<file path="src/rtl/buffer_drain_if.sv">
// buffer_drain_if: write-buffer, memory-write and status signals of buffer_drain
interface buffer_drain_if;
  logic        en;
  logic        empty;
  logic [31:0] buf_data;
  logic        rd;
  logic [31:0] mem_addr;
  logic [31:0] mem_data;
  logic        mem_wr;
  logic        mem_ack;
  logic        err_clr;
  logic        busy;
  logic        err;
  logic [15:0] wr_count;
  modport slave (
    input  en, empty, buf_data, mem_ack, err_clr,
    output rd, mem_addr, mem_data, mem_wr, busy, err, wr_count
  );
  modport master (
    output en, empty, buf_data, mem_ack, err_clr,
    input  rd, mem_addr, mem_data, mem_wr, busy, err, wr_count
  );
endinterface

</file>
<file path="src/rtl/buffer_drain.sv">
// buffer_drain: drains address/data word pairs from a write buffer into a memory write port
module buffer_drain #(
  parameter int TIMEOUT = 255
) (
  input logic           clk_i,
  input logic           rst_i,
  buffer_drain_if.slave bus
);
  typedef enum logic [2:0] {IDLE, A_RD, A_CAP, D_WAIT, D_RD, D_CAP, MEM_WR} state_t;
  state_t      state_q, state_d;
  logic        rd_q, rd_d, wr_q, wr_d, err_q, err_d;
  logic [15:0] cnt_q, cnt_d, timer_q, timer_d;
  logic [31:0] addr_q, addr_d, data_q, data_d;
  // sequence control: read address word, read data word, then hold the write until ack or timeout
  always_comb begin
    state_d = state_q;
    rd_d    = 1'b0;
    wr_d    = wr_q;
    err_d   = err_q & ~bus.err_clr;
    cnt_d   = cnt_q;
    addr_d  = addr_q;
    data_d  = data_q;
    timer_d = timer_q;
    case (state_q)
      IDLE:   if (bus.en && !bus.empty) begin
        rd_d    = 1'b1;
        state_d = A_RD;
      end
      A_RD:   state_d = A_CAP;
      A_CAP:  begin
        addr_d  = bus.buf_data;
        state_d = D_WAIT;
      end
      D_WAIT: if (!bus.empty) begin
        rd_d    = 1'b1;
        state_d = D_RD;
      end
      D_RD:   state_d = D_CAP;
      D_CAP:  begin
        data_d  = bus.buf_data;
        wr_d    = 1'b1;
        timer_d = '0;
        state_d = MEM_WR;
      end
      MEM_WR: if (bus.mem_ack) begin
        wr_d    = 1'b0;
        cnt_d   = cnt_q + 16'd1;
        state_d = IDLE;
      end else if (timer_q == 16'(TIMEOUT - 1)) begin
        wr_d    = 1'b0;
        err_d   = 1'b1;
        state_d = IDLE;
      end else begin
        timer_d = timer_q + 16'd1;
      end
      default: state_d = IDLE;
    endcase
  end
  // state and output registers, cleared asynchronously
  always_ff @(posedge clk_i or posedge rst_i) begin
    if (rst_i) begin
      state_q <= IDLE;
      rd_q    <= 1'b0;
      wr_q    <= 1'b0;
      err_q   <= 1'b0;
      cnt_q   <= '0;
      timer_q <= '0;
      addr_q  <= '0;
      data_q  <= '0;
    end else begin
      state_q <= state_d;
      rd_q    <= rd_d;
      wr_q    <= wr_d;
      err_q   <= err_d;
      cnt_q   <= cnt_d;
      timer_q <= timer_d;
      addr_q  <= addr_d;
      data_q  <= data_d;
    end
  end
  assign bus.rd       = rd_q;
  assign bus.mem_wr   = wr_q;
  assign bus.err      = err_q;
  assign bus.wr_count = cnt_q;
  assign bus.mem_addr = addr_q;
  assign bus.mem_data = data_q;
  assign bus.busy     = state_q != IDLE;
endmodule

</file>
<file path="src/flat_wrapper.sv">
// flat-port wrapper written by rule: the top's interface ports become plain ports
module buffer_drain_flat 
#(
  parameter int TIMEOUT = 255
)
  (clk_i, rst_i, bus_en, bus_empty, bus_buf_data, bus_mem_ack, bus_err_clr, bus_rd, bus_mem_addr, bus_mem_data, bus_mem_wr, bus_busy, bus_err, bus_wr_count);
  buffer_drain_if bus_i ();
  input logic clk_i;
  input logic rst_i;
  input wire logic [$bits(bus_i.en)-1:0] bus_en;
  input wire logic [$bits(bus_i.empty)-1:0] bus_empty;
  input wire logic [$bits(bus_i.buf_data)-1:0] bus_buf_data;
  input wire logic [$bits(bus_i.mem_ack)-1:0] bus_mem_ack;
  input wire logic [$bits(bus_i.err_clr)-1:0] bus_err_clr;
  output wire logic [$bits(bus_i.rd)-1:0] bus_rd;
  output wire logic [$bits(bus_i.mem_addr)-1:0] bus_mem_addr;
  output wire logic [$bits(bus_i.mem_data)-1:0] bus_mem_data;
  output wire logic [$bits(bus_i.mem_wr)-1:0] bus_mem_wr;
  output wire logic [$bits(bus_i.busy)-1:0] bus_busy;
  output wire logic [$bits(bus_i.err)-1:0] bus_err;
  output wire logic [$bits(bus_i.wr_count)-1:0] bus_wr_count;
  assign bus_i.en = bus_en;
  assign bus_i.empty = bus_empty;
  assign bus_i.buf_data = bus_buf_data;
  assign bus_i.mem_ack = bus_mem_ack;
  assign bus_i.err_clr = bus_err_clr;
  assign bus_rd = bus_i.rd;
  assign bus_mem_addr = bus_i.mem_addr;
  assign bus_mem_data = bus_i.mem_data;
  assign bus_mem_wr = bus_i.mem_wr;
  assign bus_busy = bus_i.busy;
  assign bus_err = bus_i.err;
  assign bus_wr_count = bus_i.wr_count;
  buffer_drain #(.TIMEOUT(TIMEOUT)) u_core (.clk_i(clk_i), .rst_i(rst_i), .bus(bus_i));
endmodule
</file>
<file path="config.mk">
export PLATFORM = asap7
export DESIGN_NAME = buffer_drain_flat
export DESIGN_NICKNAME = d
export VERILOG_FILES = /design/src/rtl/buffer_drain_if.sv /design/src/rtl/buffer_drain.sv /design/src/flat_wrapper.sv
export SDC_FILE = /design/constraint.sdc
export NUM_CORES = 1
export LEC_CHECK = 0
export BUFFER_PORTS_ARGS = -buffer_cell BUFx2_ASAP7_75t_R
export CAP_MARGIN = 20
export CORE_UTILIZATION = 50
export CORNER = TC
export CTS_BUF_LIST = BUFx2_ASAP7_75t_R
export DETAILED_ROUTE_END_ITERATION = 8
export GPL_TIMING_DRIVEN = 0
export HOLD_SLACK_MARGIN = 5.0
export PLACE_DENSITY_LB_ADDON = 0.1
export SETUP_SLACK_MARGIN = 15.0
export SLEW_MARGIN = 40
export SYNTH_ARGS = -nofsm -noshare
export SYNTH_HDL_FRONTEND = slang
export SYNTH_SLANG_ARGS = --single-unit
export TNS_END_PERCENT = 1
</file>
<file path="constraint.sdc">
# times in ps, capacitances in fF
create_clock -name clk_i -period 390 [get_ports clk_i]
set_input_delay 19.5 -clock clk_i [delete_from_list [all_inputs] [get_ports clk_i]]
set_output_delay 19.5 -clock clk_i [all_outputs]
set_load 1 [all_outputs]
</file>
# Yosys cells after proc, flatten, opt, wreduce, memory -nomap -nowiden
# Index checks and enable logic that the tools add are counted.
[totals] regBits=102 in_bits=38 output_inout_bits=84
[classes] add_sub_neg=2 n_eq_ne=12 muxes=17 n_bitwise=2 n_reduce_logical=9
[ops] op="$add A16 B1 Y16 const B" n=2
[ops] op="$mux W16" n=2
[ops] op="$pmux W16 S2" n=1
[ops] op="$pmux W3 S7" n=1
[ops] op="$eq A16 B8 Y1 const B" n=1
[ops] op="$mux W3" n=4
[ops] op="$eq A3 B3 Y1 const B" n=3
[ops] op="$mux W1" n=7
[ops] op="$eq A3 B2 Y1 const B" n=2
[ops] op="$ne A2 B2 Y1 const B" n=3
[ops] op="$reduce_and A3 Y1" n=2
[ops] op="$pmux W1 S2" n=2
[ops] op="$reduce_and A2 Y1" n=2
[ops] op="$eq A3 B1 Y1 const B" n=1
[ops] op="$logic_not A3 Y1" n=1
[ops] op="$ne A3 B2 Y1 const B" n=1
[ops] op="$reduce_bool A3 Y1" n=1
[ops] op="$ne A2 B1 Y1 const B" n=1
[ops] op="$reduce_bool A2 Y1" n=1
[ops] op="$and A1 B1 Y1" n=1
[ops] op="$logic_and A1 B1 Y1" n=1
[ops] op="$logic_not A1 Y1" n=1
[ops] op="$not A1 Y1" n=1

# Logic depth before layout (Yosys ltp)
# Gate-level depths: netlist of the first run.
[logic_depth] word_depth=5 ltp_mapped=7 mapped_depth_nobuf=5

# Worst setup path after synthesis of the first run
# Ideal clock, no wire load.
[synth_path] path_type="register to register" start="reg u_core.state_q[0]" end="reg u_core.cnt_q[15] (netlist: u_core.bus.wr_count[15])" setup_time_ps=24.6 t_arrival_ps=283.0 setup_slack_ps=82.4 path_stages_with_launch=8 cell_sequence="DFFASRHQNx1 BUFx6f INVx3 OR5x1 OR5x1 BUFx3 OR5x1 XNOR2x1"
[synth_between] elab_chain_len=2
[synth_lines] element="from (decl)" line_no="buffer_drain.sv:10" rtl="state_t state_q, state_d;"
[synth_lines] element="from (signal assigned)" line_no="buffer_drain.sv:71" rtl="state_q <= state_d;"
[synth_lines] element="$eq A3 B3 Y1" line_no="buffer_drain.sv:24" rtl="case (state_q)"
[synth_lines] element="$reduce_and A2 Y1 (no line)"
[synth_lines] element="to (signal assigned)" line_no="buffer_drain.sv:75" rtl="cnt_q <= cnt_d;"
[synth_lines] element="to (decl)" line_no="buffer_drain.sv:12" rtl="logic [15:0] cnt_q, cnt_d, timer_q, timer_d;"
# Every way passes these cells.
# A chain may end at the register's enable or synchronous reset.

# Worst setup path in the final report of the first run
[layout_path] start="reg u_core.state_q[1]" end="reg u_core.data_q[25] (netlist: u_core.bus.mem_data[25])"
[layout_between] elab_chain_len=1
[layout_lines] element="$eq A3 B3 Y1" line_no="buffer_drain.sv:24"
[layout_lines] element="to (signal assigned)" line_no="buffer_drain.sv:78" rtl="data_q <= data_d;"
[layout_lines] element="to (decl)" line_no="buffer_drain.sv:13" rtl="logic [31:0] addr_q, addr_d, data_q, data_d;"
# Every way passes these cells.

==> impl_metrics.csv, run 1 <==
group,metric,value,unit
clocking,cts-buffers-inserted,9,
die,dieArea,194,µm²
sta,clock.fmax,2970,MHz
sta,rsz0062_at_grt,"no",
route,avgViaCountPerCell,6.17,
clocking,cts_hold_buf,113,
synth,synth_seq_cells,102,
status,outcome,"completed",
route,routed_wl,1.60,mm
run,drv_cap,0,
finish,final_nets,887,
die,rows,43,
sta,finalSetupTns,0,ps
place,post-dp-hpwl,1.10,mm
die,io-pin-count,122,
finish,n_antenna_cell,0,
grt,grt_overflow,0,
synth,avgSynthCellArea,0.145,µm²
setup_path,critPathMaxStageDelay,88,ps
power_and_ir_drop,ir_drop,0.00731,V
synth,synth_area,71.2,µm²
setup_path,path_max_fanout,10,
synth,ys_types,32,
finish,fillers,710,
sta,skew,6.81,ps
place,port_buffers,121,
clocking,root_buffer,"BUFx2",
power_and_ir_drop,finalPower,1.41,mW
finish,final_core_util,71.0,%
sta,slew-limit-headroom,72.8,%
clocking,insertion_delay,71,ps
synth,ys_seq_area_share,54.3,%
sta,fin_crit,337,ps
clocking,cts_tree,"built",
route,drt_first_pass_iters,3,
setup_path,slowest_stage,"DFFASRHQNx1",
route,vias,5797,
setup_path,critPathTopFamily,"buffers and inverters",
worst_hold_path,hold_class,"input pin to flip-flop",
sta,finalSetupViolCount,0,
synth,synth_common_cells,"INVx1 (104), DFFASRHQNx1 (102), OA21x2 (69), AO21x1 (48), OR2x2 (35)",
finish,syn2layout_area_growth,37.6,%
power_and_ir_drop,power.leakage,69.2,nW
synth,dominantRegCellSynth,"DFFASRHQNx1",
grt,grt_use_total,10.2,%
route,wire_per_inst,1.70,µm
setup_path,startpoint_type,"flip-flop",
finish,multi_input_area,26.0,µm²
setup_path,worstPathArrival,392,ps
clocking,clk_pin_slew,47,ps
clocking,postCtsResizedCells,0,
die,die_y,13.9,µm
clocking,postCtsSetupBuffers,0,
synth,synth_top_cell_area_share,54.3,%
setup_path,end_kind,"flip-flop",
setup_path,path_buf_inv,4,
clocking,cts_buffer_depth,2,
setup_path,cp_cell_sequence,"INVx1 > OR3x1 > BUFx2 > INVx1 > BUFx2 > OA21x2",
die,core,138,µm²
setup_path,crit_required,445,ps
sta,worstMarginPinSlew,86.9,ps
setup_path,crit_type,"flip-flop to flip-flop",
synth,synthCells,491,
clocking,htree_num_levels,3,
route,ant_nets,0,
power_and_ir_drop,p_per_area,14400,mW/mm²
finish,drive_gt1_share,48.5,%
route,drc,0,
clocking,clock_sinks,102,
synth,synth_area_leaders,"DFFASRHQNx1 (54%), OA21x2 (9.9%), INVx1 (6.4%)",
finish,seqCellArea,38.7,µm²
place,gp_congestion,0.546,
synth,synthArstFlopShare,100,%
synth,synth_warnings,1,
sta,fin_crit_sh,86.5,%
die,initial_core_util,51.6,%
sta,drv_slew,0,
synth,synth_most_common_cell,"INVx1",
die,die_w,13.9,µm
grt,grt_max_degree,35,
synth,yosysTopAreaCell,"DFFASRHQNx1",
grt,grt_pass1_wl,2.58,mm
route,drt_iter0_markers,187,
grt,grt_pass1_vias,5424,
sta,finalHoldViolations,0,
==> kinds of logic after synthesis <==
logic type / Yosys count / synth area share, %
AOI/OAI and AO/OA: 132 / 18.7
buffers and inverters: 130 / 9.17
and+or+nand+nor: 113 / 14.8
DFF: 102 / 54.3
xor gates and xnor gates: 13 / 2.99
other: 1 / 0.0614
==> path summary, 6_finish.rpt <==
kind,startpoint,endpoint,slack [ps],cells past startpoint
worst max-delay path,u_core.state_q[1],u_core.bus.mem_data[25],53,6
worst min-delay path,bus_buf_data[3],u_core.bus.mem_data[3],11,5
worst max register to register,u_core.state_q[1],u_core.bus.mem_data[25],53,6
worst min register to register,u_core.bus.mem_wr,u_core.bus.mem_wr,56,1
max in group asynchronous,rst_i,u_core.bus.mem_data[2],307,7
min in group asynchronous,rst_i,u_core.bus.mem_data[26],13,6
==> power breakdown <==
group          internal [mW]  switching (mW)
combinational          0.422           0.337
clock                 0.0307           0.100
sequential             0.468          0.0512
total                  0.920           0.488
==> routing by layer <==
layer | track usage (%) | part of all wire (%) | wire length, µm
M2 | 23.7 | 35 | 567
M3 | 20.5 | 49 | 785
M4 | 2.42 | 11 | 176
M5 | 3.79 | 4.5 | 72
M6 | 0 | 0 | 0
M7 | 0 | 0 | 0
==> stage by stage <==
stage | cells | hold slack (ps) | worst slack (ps) | cell area, µm²
4_1_cts | 931 | 6.81 | 50.7 | 97.3
5_1_grt | 940 | 5.02 | 39.9 | 97.9
3_3_place_gp | 799 | 31.5 | 8.61 | 86.9
6_report | 940 | 10.6 | 52.8 | 97.9
3_5_place_dp | 802 | 31.5 | 59.7 | 87.9
2_1_floorplan | 592 | 14.2 | 82.4 | 75.6
==> cell usage in the layout, fill, tap and decap left out, types with 10 or more instances in the layout <==
cell type	count
AND3x1	14
AO21x1	48
BUFx2	276
DFFASRHQNx1	102
INVx1	103
OA21x2	69
OR2x2	35
OR3x1	16
OR4x1	11
TIEHIx1	102
XNOR2x2	10
==> registers in the layout (all words and copies together) (netlist names) <==
register,count
u_core.bus.mem_addr,32
u_core.timer_q,16
u_core.bus.err,1
u_core.bus.mem_wr,1
u_core.bus.rd,1
u_core.state_q,3
u_core.bus.wr_count,16
u_core.bus.mem_data,32
==> worst register-to-register path, stage by stage, from the launching register on <==
cell and delay, ps:
DFFASRHQNx1 88, INVx1 30, OR3x1 42, BUFx2 36, INVx1 46, BUFx2 49
OA21x2 31
==> layout make-up <==
class	instances	area share, %
flip-flops and latches	102	39.5
multi-input cells	258	26.5
repair buffers	246	19.1
inverters	105	4.76
tie cells	102	4.55
well taps	86	2.56
plain buffers	25	1.95
clock buffers	10	0.744
clock inverters	6	0.387
(Power assumes the default switching activity.)
==> run 2: changes to the inputs <==
PLACE_DENSITY = 0.81   (was unset)
PLACE_DENSITY_LB_ADDON = unset   (was 0.1)
==> impl_metrics.csv, run 2 (synthesis gave the netlist of run 1 again) <==
group,metric,value,unit
die,core,138,µm²
sta,drv_slew,0,
clocking,root_buffer,"BUFx2",
route,avgViaCountPerCell,6.23,
place,pre_cts_ws,65.0,ps
route,vias,5983,
grt,grt_max_degree,39,
place,postPlaceCellArea,87.9,µm²
sta,fin_crit,336,ps
grt,grt_use_total,10.3,%
setup_path,reg2reg_slack,54,ps
grt,grt_overflow,0,
sta,finalSetupTns,0,ps
setup_path,startpoint_type,"flip-flop",
route,wire_per_inst,1.77,µm
grt,grt_pass1_wl,2.60,mm
die,die_y,13.9,µm
setup_path,path_max_fanout,10,
route,ant_nets,0,
power_and_ir_drop,power.leakage,71.0,nW
power_and_ir_drop,finalPower,1.43,mW
sta,clock.fmax,2980,MHz
clocking,htree_num_levels,3,
sta,layout_setup_ws,53.9,ps
clocking,clk_pin_slew,50,ps
sta,worstMarginPinSlew,77.6,ps
setup_path,end_kind,"flip-flop",
clocking,cts-buffers-inserted,9,
finish,final_core_util,72.2,%
route,drt_first_pass_iters,4,
sta,slew-limit-headroom,75.7,%
sta,finalSetupViolCount,0,
setup_path,timing.rr.start,"u_core.state_q[1]",
setup_path,crit_required,446,ps
finish,final_common_cell,"BUFx2",
worst_hold_path,hp-start,"bus_buf_data[21]",
finish,fin_cells,960,
power_and_ir_drop,clockPowerShare,10.0,%
power_and_ir_drop,power_frac_seq,36.2,%
finish,n_antenna_cell,0,
place,gp_congestion,0.555,
setup_path,worstPathArrival,392,ps
finish,final_nets,907,
clocking,clock_sinks,102,
worst_hold_path,hold_class,"input pin to flip-flop",
worst_hold_path,min_path_cells,5,
power_and_ir_drop,ir_drop,0.00763,V
finish,drive_gt1_share,49.7,%
clocking,cts_hold_buf,116,
die,dieArea,194,µm²
setup_path,crit_type,"flip-flop to flip-flop",
place,dp.cells,802,
sta,skew,7.97,ps
power_and_ir_drop,p_sw,506,µW
clocking,cts_buffer_depth,2,
clocking,postCtsResizedCells,0,
route,drt_iter0_markers,126,
finish,syn2layout_area_growth,39.9,%
power_and_ir_drop,power_frac_comb,53.8,%
die,io-pin-count,122,
finish,final_cell_mix,"BUFx2 (296), INVx1 (103), DFFASRHQNx1 (102), TIEHIx1 (102), OA21x2 (69)",
route,drc,0,
setup_path,timing.rr.end,"u_core.bus.mem_data[17]",
clocking,insertion_delay,73,ps
place,port_buffers,121,
status,outcome,"completed",
finish,final_area,99.6,µm²
place,post-dp-hpwl,1.11,mm
sta,rsz0062_at_grt,"no",
setup_path,reg2reg_depth,6,
clocking,postCtsSetupBuffers,0,
clocking,cts_tree,"built",
power_and_ir_drop,p_per_area,14400,mW/mm²
route,routed_wl,1.70,mm
die,die_w,13.9,µm
sta,whs,12.5,ps
worst_hold_path,min_to,"u_core.bus.mem_data[21]",
sta,fin_crit_sh,86.2,%
die,initial_core_util,51.6,%
sta,finalHoldViolations,0,
run,drv_cap,0,
power_and_ir_drop,p_int,927,µW
die,rows,43,
power_and_ir_drop,switching_share,35.3,%
grt,grt_pass1_vias,5467,
==> run 2: cell types whose count changed in the layout (fill, tap and decap cells not counted), sizes merged <==
cell | previous run | this run
BUF | 281 | 301
==> run 2: worst max path at each step <==
stage / from / end / slack, ps
2_1_floorplan: u_core.state_q[0] / u_core.bus.wr_count[15] / 82
3_5_place_dp: u_core.state_q[0] / u_core.bus.wr_count[15] / 65
6_report: u_core.state_q[1] / u_core.bus.mem_data[17] / 54
4_1_cts: u_core.state_q[0] / u_core.bus.wr_count[15] / 57
3_3_place_gp: rst_i / u_core.bus.mem_data[5] / 15
5_1_grt: u_core.state_q[1] / u_core.bus.mem_data[26] / 45
==> run 2: per-layer routing <==
| metal | vias up | routed length, µm | track usage [%] | share of wire, % |
|---|---|---|---|---|
| M1 | 2228 | - | - | - |
| M2 | 3178 | 538 | 22.2 | 32 |
| M3 | 478 | 871 | 21.5 | 51 |
| M4 | 99 | 199 | 2.91 | 12 |
| M5 | 0 | 85 | 3.90 | 5.0 |
| M6 | 0 | 0 | 0 | 0 |
| M7 | - | 0 | 0 | 0 |
==> run 2: critical path, cell delays in order (launching register included) <==
cell	delay [ps]
DFFASRHQNx1	87
INVx1	28
OR3x1	42
BUFx2	36
INVx1	46
BUFx2	49
OA21x2	29
==> run 2: cell type report <==
type / count / area [µm²]
clock buffers: 10 / 0.729
tie cells: 102 / 4.46
fillers: 640 / 38.3
repair buffers: 266 / 20.1
well taps: 86 / 2.51
plain buffers: 25 / 1.91
multi-input cells: 258 / 26.0
inverters: 105 / 4.67
flip-flops and latches: 102 / 38.7
clock inverters: 6 / 0.569
==> run 2: power by group through the flow <==
| stage | combinational, mW | clock (mW) | sequential (mW) |
|---|---|---|---|
| final | 0.771 | 0.143 | 0.519 |
| after global routing | 0.808 | 0.155 | 0.525 |
| after detailed placement | 0.659 | 0 | 0.531 |
| after floorplan | 0.469 | 0 | 0.525 |
| after CTS | 0.756 | 0.145 | 0.519 |
| after global placement | 0.649 | 0 | 0.530 |
==> run 3: changes to the inputs <==
CORE_UTILIZATION = 57   (was 50)
PLACE_DENSITY = 0.9   (was 0.81)
==> impl_metrics.csv, run 3 (synthesis gave the netlist of run 1 again) <==
group,metric,value,unit
die,die_y,13.2,µm
sta,skew,8.41,ps
clocking,clk_pin_slew,53,ps
route,route.m4.wl,213,µm
sta,worstMarginPinSlew,76.8,ps
clocking,cts-buffers-inserted,9,
setup_path,critPathMaxStageDelay,88,ps
clocking,htree_num_levels,3,
power_and_ir_drop,power.leakage,69.3,nW
sta,finalSetupTns,0,ps
setup_path,startpoint_type,"flip-flop",
sta,finalHoldViolations,0,
die,core,123,µm²
grt,grt_max_degree,38,
sta,whs,9.57,ps
route,avgViaCountPerCell,6.37,
sta,rsz0062_at_grt,"no",
route,wl_m3,925,µm
route,drc,0,
place,gp_congestion,0.555,
place,post-dp-hpwl,1.12,mm
grt,grtUsagem4,3.47,%
sta,clock.fmax,2950,MHz
power_and_ir_drop,p_int,924,µW
sta,finalSetupViolCount,0,
power_and_ir_drop,power_frac_seq,36.3,%
grt,use_m3,26.2,%
clocking,cts_tree,"built",
finish,final_cell_mix,"BUFx2 (272), INVx1 (103), DFFASRHQNx1 (102), TIEHIx1 (102), OA21x2 (69)",
sta,fin_crit_sh,87.0,%
setup_path,path_max_fanout,10,
finish,final_core_util,79.5,%
grt,gr-usage-m2,25.9,%
sta,fin_crit,339,ps
setup_path,worstPathArrival,395,ps
route,drt_iter0_markers,122,
grt,grt_overflow,0,
clocking,insertion_delay,72,ps
die,die_w,13.2,µm
route,vias,5939,
setup_path,end_kind,"flip-flop",
power_and_ir_drop,clockPowerShare,10.0,%
power_and_ir_drop,ir_drop,0.0115,V
grt,grt_pass1_vias,5586,
setup_path,slowest_stage,"DFFASRHQNx1",
setup_path,cp_cell_sequence,"INVx1 > OR3x1 > BUFx2 > INVx1 > BUFx2 > OA21x2",
clocking,postCtsSetupBuffers,0,
die,dieArea,174,µm²
finish,syn2layout_area_growth,37.6,%
die,rows,41,
clocking,clock_sinks,102,
finish,n_antenna_cell,0,
sta,drv_slew,0,
worst_hold_path,hold_class,"input pin to flip-flop",
clocking,cts_hold_buf,112,
clocking,root_buffer,"BUFx2",
sta,layout_setup_ws,50.5,ps
place,port_buffers,121,
run,drv_cap,0,
finish,final_nets,883,
sta,slew-limit-headroom,76.0,%
power_and_ir_drop,p_per_area,14700,mW/mm²
clocking,postCtsResizedCells,0,
route,drt_first_pass_iters,3,
route,routed_wl,1.72,mm
grt,grt_pass1_wl,2.73,mm
die,io-pin-count,122,
grt,grt_use_total,12.0,%
power_and_ir_drop,p_sw,513,µW
finish,final_common_cell,"BUFx2",
grt,top_usage_layer,"M3",
route,wl_m2,523,µm
finish,drive_gt1_share,48.2,%
setup_path,crit_required,445,ps
place,pre_cts_ws,66.4,ps
power_and_ir_drop,switching_share,35.7,%
status,outcome,"completed",
setup_path,crit_type,"flip-flop to flip-flop",
power_and_ir_drop,finalPower,1.44,mW
die,initial_core_util,57.8,%
power_and_ir_drop,power_frac_comb,53.7,%
route,wire_per_inst,1.85,µm
clocking,cts_buffer_depth,2,
route,ant_nets,0,
run 3: cell type report:
class	instances	area (µm²)
plain buffers	25	1.91
clock buffers	10	0.729
clock inverters	6	0.773
fillers	483	25.2
inverters	105	4.67
multi-input cells	258	26.0
flip-flops and latches	102	38.7
well taps	82	2.39
tie cells	102	4.46
repair buffers	242	18.4
run 3: path summary, 6_finish.rpt:
path / start / end / slack, ps / cells past startpoint
min in group asynchronous: rst_i / u_core.bus.wr_count[13] / 26 / 7
worst min-delay path: bus_buf_data[8] / u_core.bus.mem_data[8] / 10 / 5
worst max-delay path: u_core.state_q[1] / u_core.bus.mem_data[16] / 51 / 6
worst max register to register: u_core.state_q[1] / u_core.bus.mem_data[16] / 51 / 6
max in group asynchronous: rst_i / u_core.bus.mem_addr[20] / 300 / 8
worst min register to register: u_core.bus.mem_wr / u_core.bus.mem_wr / 57 / 1
run 3: stage by stage:
step	area [µm²]	cells
3_3_place_gp	86.8	795
6_report	97.9	932
3_5_place_dp	87.8	798
2_1_floorplan	75.6	592
4_1_cts	97.5	926
5_1_grt	97.9	932
run 3: per-layer routing:
| metal | part of all wire, % | vias up |
|---|---|---|
| M1 | - | 2179 |
| M7 | 0 | - |
| M4 | 12 | 84 |
| M6 | 0 | 0 |
| M2 | 30 | 3145 |
| M3 | 54 | 531 |
| M5 | 3.3 | 0 |
run 3: power by group through the flow:
stage / clock, mW / combinational [mW] / sequential, mW
6_report: 0.144 / 0.771 / 0.522
5_1_grt: 0.153 / 0.805 / 0.527
4_1_cts: 0.143 / 0.753 / 0.519
3_5_place_dp: 0 / 0.658 / 0.531
3_3_place_gp: 0 / 0.645 / 0.530
2_1_floorplan: 0 / 0.469 / 0.525
run 3: critical path: cells and delay by family (launching register included):
family          cells  cell delay (ps)
buf+inv             4              159
simple gates        1               43
compound gates      1               29
flops               1               88
